$ cat src/rtl/mem_load_extract_pkg.sv
// Shared load/store-unit definitions.
// Holds the RISC-V funct3 load-type codes and the load FSM state enumeration.
// The store-side byte-insert logic uses the same codes. load_illegal() decides
// whether a load request can be issued to memory, given its funct3 and the
// byte offset within the word.
package mem_load_extract_pkg;

  localparam logic [2:0] F3_LB  = 3'b000;
  localparam logic [2:0] F3_LH  = 3'b001;
  localparam logic [2:0] F3_LW  = 3'b010;
  localparam logic [2:0] F3_LBU = 3'b100;
  localparam logic [2:0] F3_LHU = 3'b101;

  typedef enum logic [1:0] {
    ST_IDLE = 2'd0,
    ST_REQ  = 2'd1,
    ST_WAIT = 2'd2,
    ST_RESP = 2'd3
  } ld_state_e;

  // Unknown codes and misaligned halfword/word accesses are illegal.
  // Bytes are legal at any offset.
  function automatic logic load_illegal(input logic [2:0] funct3,
                                        input logic [1:0] offset);
    logic ill;
    ill = 1'b1;
    case (funct3)
      F3_LB, F3_LBU: ill = 1'b0;
      F3_LH, F3_LHU: ill = offset[0];
      F3_LW:         ill = |offset;
      default:       ill = 1'b1;
    endcase
    return ill;
  endfunction

endpackage

$ cat src/rtl/mem_load_extract_align_ext.sv
// load_align_ext: combinational lane select and extension for loads.
// Ports:
//   rdata  [31:0] : little-endian word from data memory
//   offset [1:0]  : byte offset of the load within the word
//   funct3 [2:0]  : load type (lb/lh/lw/lbu/lhu)
//   value  [31:0] : selected lanes, sign- or zero-extended
// Illegal combinations are filtered out before this block is used.
// For those combinations the output is don't-care.
module load_align_ext
  import mem_load_extract_pkg::*;
(
  input  logic [31:0] rdata,
  input  logic [1:0]  offset,
  input  logic [2:0]  funct3,
  output logic [31:0] value
);

  logic [7:0]  byte_sel;
  logic [15:0] half_sel;

  always_comb begin
    byte_sel = rdata[7:0];
    case (offset)
      2'b00: byte_sel = rdata[7:0];
      2'b01: byte_sel = rdata[15:8];
      2'b10: byte_sel = rdata[23:16];
      2'b11: byte_sel = rdata[31:24];
      default: byte_sel = rdata[7:0];
    endcase
    // Only offsets 00 and 10 are legal for halfwords, so offset[1] is enough.
    half_sel = offset[1] ? rdata[31:16] : rdata[15:0];
  end

  always_comb begin
    value = rdata;
    case (funct3)
      F3_LB:   value = {{24{byte_sel[7]}}, byte_sel};
      F3_LH:   value = {{16{half_sel[15]}}, half_sel};
      F3_LW:   value = rdata;
      F3_LBU:  value = {24'h0, byte_sel};
      F3_LHU:  value = {16'h0, half_sel};
      default: value = rdata;
    endcase
  end

endmodule

$ cat src/rtl/mem_load_extract.sv
// mem_load_extract: single-outstanding load unit between core and data memory.
// Ports:
//   clk, rst_n            : clock, asynchronous active-low reset
//   ld_valid/ld_ready     : load request handshake; ld_addr, ld_funct3 are the payload
//   mem_req/mem_gnt       : word read request to memory; mem_addr is word-aligned
//   mem_rvalid/mem_rdata  : read data, one or more cycles after the grant
//   res_valid/res_ready   : result handshake; payload is res_data and res_err
//   dbg_state             : current FSM state, for observation only
// Handshakes: a transfer happens on a rising edge where valid and ready are both 1.
// A source that raises valid keeps it, and its payload, stable until that transfer.
// ld_ready and res_ready may be raised or dropped freely.
// Illegal loads never reach memory. They get an error response with res_data 0.
module mem_load_extract
  import mem_load_extract_pkg::*;
#(
  parameter int ADDR_W = 32
) (
  input  logic              clk,
  input  logic              rst_n,
  input  logic              ld_valid,
  output logic              ld_ready,
  input  logic [ADDR_W-1:0] ld_addr,
  input  logic [2:0]        ld_funct3,
  output logic              mem_req,
  output logic [ADDR_W-1:0] mem_addr,
  input  logic              mem_gnt,
  input  logic              mem_rvalid,
  input  logic [31:0]       mem_rdata,
  output logic              res_valid,
  input  logic              res_ready,
  output logic [31:0]       res_data,
  output logic              res_err,
  output ld_state_e         dbg_state
);

  ld_state_e         state, state_nx;
  logic [ADDR_W-1:0] word_addr_q;
  logic [1:0]        offset_q;
  logic [2:0]        funct3_q;
  logic [31:0]       res_data_q;
  logic              res_err_q;
  logic              req_illegal;
  logic [31:0]       ext_value;

  assign req_illegal = load_illegal(ld_funct3, ld_addr[1:0]);

  load_align_ext u_align (
    .rdata  (mem_rdata),
    .offset (offset_q),
    .funct3 (funct3_q),
    .value  (ext_value)
  );

  always_ff @(posedge clk or negedge rst_n) begin
    if (!rst_n) begin
      state <= ST_IDLE;
    end else begin
      state <= state_nx;
    end
  end

  // Request and result registers.
  // Each is written only when its state is left, so it stays stable while
  // mem_req or res_valid is asserted.
  always_ff @(posedge clk or negedge rst_n) begin
    if (!rst_n) begin
      word_addr_q <= '0;
      offset_q    <= '0;
      funct3_q    <= '0;
      res_data_q  <= '0;
      res_err_q   <= 1'b0;
    end else begin
      case (state)
        ST_IDLE: begin
          if (ld_valid) begin
            word_addr_q <= {ld_addr[ADDR_W-1:2], 2'b00};
            offset_q    <= ld_addr[1:0];
            funct3_q    <= ld_funct3;
            res_err_q   <= req_illegal;
            if (req_illegal) begin
              res_data_q <= '0;
            end
          end
        end
        ST_WAIT: begin
          if (mem_rvalid) begin
            res_data_q <= ext_value;
            res_err_q  <= 1'b0;
          end
        end
        default: ;
      endcase
    end
  end

  always_comb begin
    state_nx  = state;
    ld_ready  = 1'b0;
    mem_req   = 1'b0;
    res_valid = 1'b0;
    case (state)
      ST_IDLE: begin
        ld_ready = 1'b1;
        if (ld_valid) begin
          state_nx = req_illegal ? ST_RESP : ST_REQ;
        end
      end
      ST_REQ: begin
        mem_req = 1'b1;
        if (mem_gnt) begin
          state_nx = ST_WAIT;
        end
      end
      ST_WAIT: begin
        if (mem_rvalid) begin
          state_nx = ST_RESP;
        end
      end
      ST_RESP: begin
        res_valid = 1'b1;
        // No bypass: the next request is accepted only after IDLE is re-entered.
        if (res_ready) begin
          state_nx = ST_IDLE;
        end
      end
      default: state_nx = ST_IDLE;
    endcase
  end

  assign mem_addr  = word_addr_q;
  assign res_data  = res_data_q;
  assign res_err   = res_err_q;
  assign dbg_state = state;

endmodule

$ cat config.mk
export PLATFORM = ihp-sg13g2
export DESIGN_NAME = mem_load_extract
export DESIGN_NICKNAME = d
export VERILOG_FILES = /design/src/rtl/mem_load_extract_pkg.sv /design/src/rtl/mem_load_extract_align_ext.sv /design/src/rtl/mem_load_extract.sv
export SDC_FILE = /design/constraint.sdc
export NUM_CORES = 1
export LEC_CHECK = 0
export ABC_AREA = 1
export CORE_MARGIN = 30
export CORE_UTILIZATION = 40
export DETAILED_ROUTE_END_ITERATION = 10
export DONT_BUFFER_PORTS = 1
export PLACE_DENSITY = 0.66
export SLEW_MARGIN = 10
export SYNTH_ARGS = -nofsm -noshare
export SYNTH_HDL_FRONTEND = slang
export SYNTH_SLANG_ARGS = --single-unit
$ cat constraint.sdc
create_clock -name clk -period 1.25 [get_ports clk]
set_clock_uncertainty 0.1 [all_clocks]
set_input_delay 0.0625 -clock clk [delete_from_list [all_inputs] [get_ports clk]]
set_output_delay 0.0625 -clock clk [all_outputs]
set_load 0.02 [all_outputs]
==> results by group, run 1 <==
Global route
  • Vias in the first global route: 3047
  • GRT overflow: 0
  • First-pass GRT wire length: 23900 um
  • Antenna violations before repair: 0
  • Overall Global Routing Usage: 6.55%
  • Largest net degree at the start of global routing: 71

Drt
  • Via count: 3007
  • Total Wirelength: 16900 um
  • Detail Route Antenna Nets: 0
  • WL per Instance: 33.1 um
  • 1st-iter DRT viols: 134
  • Vias per inst: 5.90
  • First-pass iteration count of the detailed router: 4
  • Remaining DRCs: 0

Synthesis
  • Cells after synthesis: 381
  • Top post-synthesis cells by count: nand2_1, dfrbpq_1, nand3_1, inv_1, mux2_1
  • Synth Flop Type: dfrbpq_1
  • Area of the mapped netlist: 6190 um2
  • Ys Warns: 1
  • Avg Inst Size Synth: 16.2 um2
  • Post-synth top area cell: dfrbpq_1
  • Flop and latch count out of synthesis: 70
  • Yosys cell types: 21
  • Area share of the largest cell type after synthesis: 55.4%
  • Top cells by area, synth: dfrbpq_1, nand2_1, mux2_1
  • Top-count cell post-synth: nand2_1
  • Sequential cell area fraction in the yosys report: 55.4%

Clocking
  • Worst-Skew Late Latency: 0.33 ns
  • H-tree levels: 4
  • CTS tree: done
  • CTS Buffer Depth: 2
  • CTS clk-pin slew, worst paths: 0.03 ns
  • Clock root buffer: buf_4
  • Clk sinks: 70
  • TritonCTS Buffers: 17

Floorplan
  • Top Ports: 143
  • Die Wd: 184 um
  • Row count: 32
  • Die Ht: 184 um
  • CORE AREA: 15000 um2
  • Tapcells: 0
  • Starting Density: 41.3%
  • Die area: 34000 um2

Critical path
  • Critical path class: flop to flop
  • Worst setup path startpoint: offset_q[1]
  • Worst EP required: 1.36 ns
  • Reg-to-Reg End: res_data[31]
  • Critical Path AT: 1.30 ns
  • Internal reg-to-reg setup slack: 0.06 ns
  • Worst Setup End Kind: flop
  • Crit path capture: res_data[31]
  • Reg-to-Reg Start: offset_q[1]
  • R2R cell count: 9
  • Startpoint types: flop
  • Crit path max fanout: 8

Timing
  • Worst-margin pin slew: 0.215 ns
  • Hold_ws: -0.265 ns
  • Slew margin rel.: 91.4%
  • Setup TNS: 0 ns
  • Hold Violations, Final: 70
  • Setup ws final: 0.0633 ns
  • Fin crit share: 94.9%
  • Minimum clock period: 1.19 ns
  • Max Fclk: 843 MHz
  • Final Setup Violations: 0
  • Max-fanout violation count: 1
  • Final-report max-slew violation count: 0
  • Unrepaired setup endpoints after global routing: yes

Placed design
  • Dpl ws: 0.0122 ns
  • GP Congestion: 0.569
  • Hpwl dp: 12900 um
  • Port buffer count: 0

Layout
  • # diodes: 0
  • Synth-to-Final Area Change: 30.1%
  • Final Util: 53.7%
  • Share of cells above drive strength 1: 7.84%
  • Fillers: 819
  • Nets: 575

Pwr
  • PwrDens: 1210 nW/um2
  • Worst VDD drop: 0.0338 V
  • Leakage: 0.495 uW

Worst hold path
  • Hold crit path type: input pin to async pin

Outcome
  • Status: finished with violations
  • Failing checks: negative hold slack, max-fanout violations

Job
  • Max-capacitance violation count: 0
[layer usage]
layer / vias to the layer above / routed length, um / share of wire (%) / track usage [%]
Metal1: 1538 / - / - / -
Metal2: 1402 / 9670 / 57 / 17.2
Metal3: 67 / 6760 / 40 / 9.59
Metal4: 0 / 445 / 2.6 / 0.326
Metal5: - / 0 / 0 / 0
[sequential cells by signal, indices dropped and copies added (netlist names)]
| signal | flops |
|---|---|
| dbg_state | 2 |
| funct3_q | 3 |
| mem_addr | 30 |
| offset_q | 2 |
| res_data | 32 |
| res_err | 1 |
[cells by family after synthesis]
| group | after synthesis | synth area share, % |
|---|---|---|
| AOI/OAI and AO/OA | 44 | 6.92 |
| buffers and inverters | 53 | 5.60 |
| DFF | 70 | 55.4 |
| muxes | 30 | 8.80 |
| other | 1 | 0.117 |
| and+or+nand+nor | 183 | 23.1 |
[how the worst min path moves through the flow]
stage | endpoint | slack (ns) | cells after the start
finish | res_data[16] | -0.27 | 0
floorplan | dbg_state[0] | 0.06 | 0
detailed placement | res_data[16] | 0.1 | 0
global placement | funct3_q[0] | 0.09 | 2
global route | res_data[16] | -0.25 | 0
CTS | res_data[16] | -0.25 | 0
[worst max-delay path, cell delays in order (launching register included)]
cell and delay (ns):
dfrbpq_1 0.23, inv_2 0.05, nand2_1 0.05, nand3_1 0.11, nand4_1 0.08, buf_4 0.11, buf_2 0.12, nand3_1 0.12
nand2_1 0.06, nand2_1 0.05
[where the power goes]
group | switching (uW) | internal [uW]
registers | 1080 | 4480
clock network | 632 | 987
logic | 1350 | 1190
[per-stage QoR]
| stage | std cells | instance area [um2] | power [uW] | hold WS [ns] |
|---|---|---|---|---|
| floorplan | 382 | 6190 | 7020 | 0.0595 |
| global route | 510 | 8050 | 10200 | -0.246 |
| detailed placement | 404 | 6350 | 7860 | 0.0952 |
| finish | 510 | 8050 | 9720 | -0.265 |
| global placement | 404 | 6350 | 7790 | 0.0949 |
| CTS | 502 | 7950 | 9680 | -0.249 |
[layout make-up]
cell class / instances / area (um2) / share of cell area, %
clock buffer: 17 / 392 / 4.87
clock inverter: 10 / 54.4 / 0.676
inverter: 34 / 192 / 2.39
multi-input combinational: 257 / 2410 / 29.9
sequential: 70 / 3430 / 42.6
tie: 2 / 14.5 / 0.180
timing repair buffer: 120 / 1560 / 19.4
[placed cells by master (no fill, tap or decap), drive strengths merged]
cell type | Yosys | final
nand3 | 33 | 33
a22oi | 10 | 10
nor2b | 3 | 3
o21ai | 24 | 24
nand4 | 1 | 1
nand2b | 8 | 8
tielo | 1 | 2
inv | 34 | 44
nand2 | 123 | 123
a21oi | 10 | 10
dfrbpq | 70 | 70
nor2 | 12 | 12
dlygate4sd3 | 0 | 72
nor3 | 1 | 1
and2 | 2 | 2
mux2 | 30 | 30
buf | 19 | 65
[repair_timing]
item                                    4_1_cts  5_1_grt
endpoints found under the hold margin       140       71
gates resized for setup                       0        9
hold buffers                                 71        1
endpoints found under the setup margin        0       24
setup buffers                                 0        8
Power figures use the tool's default switching activity.
==> run 2, diff against run 1 <==
--- a/config.mk
+++ b/config.mk
@@ -6,11 +6,12 @@
 export NUM_CORES = 1
 export LEC_CHECK = 0
 export ABC_AREA = 1
-export CORE_MARGIN = 30
+export BUFFER_PORTS_ARGS = -buffer_cell sg13g2_buf_2
+export CAP_MARGIN = 20
+export CORE_MARGIN = 24
 export CORE_UTILIZATION = 40
 export DETAILED_ROUTE_END_ITERATION = 10
-export DONT_BUFFER_PORTS = 1
-export PLACE_DENSITY = 0.66
+export PLACE_DENSITY = 0.77
 export SLEW_MARGIN = 10
 export SYNTH_ARGS = -nofsm -noshare
 export SYNTH_HDL_FRONTEND = slang
==> run 2 against run 1 <==
Compared with the run above:
- the flow finishes with violations (max-fanout violations)
- fmax is 0.45% lower
- register-to-register slack hardly changed
- die area is 13% lower
- sequential share of layout area is 6.0 points lower
- non-clock buffer count is 146 higher
- critical path depth stayed put
- cell count is 29% higher
- sequential power is 12% lower
- largest power group unchanged
- highest routed layer unchanged
==> results by group, run 2 (synthesized netlist as in run 1, its figures left out) <==
Timing
  • Fin crit share: 95.4%
  • Setup ws final: 0.0579 ns
  • Max Fclk: 839 MHz
  • Setup TNS: 0 ns
  • Worst-margin pin slew: 0.233 ns
  • Minimum clock period: 1.19 ns
  • Final Setup Violations: 0
  • Slew margin rel.: 90.7%
  • Hold Violations, Final: 0
  • Final-report max-slew violation count: 0
  • Max-fanout violation count: 1
  • Unrepaired setup endpoints after global routing: yes

Pwr
  • PwrDens: 1110 nW/um2
  • Worst VDD drop: 0.0209 V
  • Leakage: 0.436 uW

Drt
  • Detail Route Antenna Nets: 0
  • Total Wirelength: 17700 um
  • Vias per inst: 5.55
  • WL per Instance: 27.0 um
  • 1st-iter DRT viols: 267
  • Remaining DRCs: 0
  • First-pass iteration count of the detailed router: 4
  • Via count: 3644

Worst hold path
  • HP Start: mem_rvalid
  • Hold crit path type: input pin to flop
  • Hold Path End: dbg_state[0]
  • Hold path cells: 5

Layout
  • Synth-to-Final Area Change: 51.6%
  • Storage cell area: 3430 um2
  • Nets: 721
  • Largest register FFs: 32
  • # diodes: 0
  • Commonest non-fill, non-tap cells in the layout: buf_2, nand2_1, dlygate4sd3_1
  • Fillers: 737
  • Commonest non-fill, non-tap cell in the layout: buf_2
  • Share of cells above drive strength 1: 27.9%
  • Multi-input gate area: 2410 um2

Critical path
  • Top delay family on crit path: simple AND/OR/NAND/NOR gates
  • Worst EP required: 1.35 ns
  • Critical Path AT: 1.29 ns
  • CP peak stage delay: 0.21 ns
  • Max stage delay cell, worst path: dfrbpq_2
  • Worst path cell trace: inv_2, nand2_1, and2_1, nor2b_1, nand2_1, buf_1, nand3_1, nand2_1, nand2_1
  • Crit path max fanout: 7
  • Internal reg-to-reg setup slack: 0.06 ns
  • Reg-to-Reg End: res_data[21]
  • Reg-to-Reg Start: offset_q[1]
  • Startpoint types: flop
  • Critical path class: flop to flop
  • WP buf/inv: 2
  • Worst Setup End Kind: flop
  • Most frequent CP cell: nand2_1
  • R2R cell count: 9

Floorplan
  • Row count: 32
  • CORE AREA: 15000 um2
  • Die Ht: 172 um
  • Die area: 29700 um2
  • Starting Density: 41.1%
  • Top Ports: 143
  • Tapcells: 0
  • Die Wd: 172 um

Global route
  • Overall Global Routing Usage: 7.93%
  • Largest net degree at the start of global routing: 17
  • GRT overflow: 0
  • Antenna violations before repair: 0
  • First-pass GRT wire length: 25900 um
  • Vias in the first global route: 3698

Placed design
  • Hpwl dp: 13500 um
  • GP Congestion: 0.519
  • Port buffer count: 140
  • Dpl ws: 0.0200 ns

Clocking
  • H-tree levels: 4
  • CTS tree: done
  • Clk sinks: 70
  • Clock root buffer: buf_4
  • CTS clk-pin slew, worst paths: 0.03 ns
  • TritonCTS Buffers: 17
  • CTS Buffer Depth: 2
  • Worst-Skew Late Latency: 0.33 ns

Outcome
  • Failing checks: max-fanout violations
  • Status: finished with violations

Job
  • Max-capacitance violation count: 0
==> run 2: worst reg2reg max path: stages, from the launching register on <==
cell and delay [ns]:
dfrbpq_2 0.21, inv_2 0.06, nand2_1 0.08, and2_1 0.08
nor2b_1 0.09, nand2_1 0.13, buf_1 0.16, nand3_1 0.07
nand2_1 0.05, nand2_1 0.05
==> run 2: metal layers <==
metal | global-route usage, % | wire length, um | up-vias
Metal5 | 0 | 0 | -
Metal2 | 21.9 | 10100 | 1685
Metal3 | 10.8 | 6690 | 128
Metal4 | 0.354 | 866 | 0
Metal1 | - | - | 1831
==> run 2: layout make-up <==
| cell class | instances | share of cell area, % |
|---|---|---|
| clock inverter | 10 | 0.580 |
| timing repair buffer | 266 | 30.7 |
| multi-input combinational | 257 | 25.7 |
| sequential | 70 | 36.6 |
| tie | 2 | 0.155 |
| inverter | 34 | 2.09 |
| clock buffer | 17 | 4.18 |
==> run 2: per-stage QoR <==
| step | cells | power, uW | hold WS, ns | utilization [%] | cell area, um2 |
|---|---|---|---|---|---|
| final | 656 | 10400 | 0.0262 | 62.4 | 9380 |
| after global routing | 656 | 11000 | 0.00820 | 62.4 | 9380 |
| after CTS | 651 | 10300 | 0.00688 | 61.8 | 9290 |
| after detailed placement | 553 | 8540 | 0.155 | 51.1 | 7690 |
| after global placement | 553 | 8410 | 0.155 | 51.1 | 7690 |
| after floorplan | 382 | 7020 | 0.0595 | - | 6190 |
==> run 2: how the worst max path moves through the flow <==
stage | start | endpoint | slack (ns) | cells after the start
floorplan | dbg_state[0] | res_data[16] | 0.02 | 8
global placement | dbg_state[1] | mem_addr[29] | 0.07 | 5
detailed placement | dbg_state[1] | res_data[5] | 0.02 | 8
CTS | dbg_state[1] | res_data[5] | 0.007 | 8
global route | ld_addr[0] | res_data[5] | -0.02 | 10
finish | offset_q[1] | res_data[21] | 0.06 | 9
==> run 2: what timing repair did <==
action | in CTS | in global routing
hold buffers | 71 | 1
setup buffers | 0 | 5
setup endpoints to repair | 0 | 54
hold endpoints to repair | 73 | 1
resized for setup | 0 | 18
==> run 2: power breakdown <==
part	switching, uW	internal (uW)
Sequential	392	4470
Combinational	2250	1710
Clock	616	986
Total	3260	7180
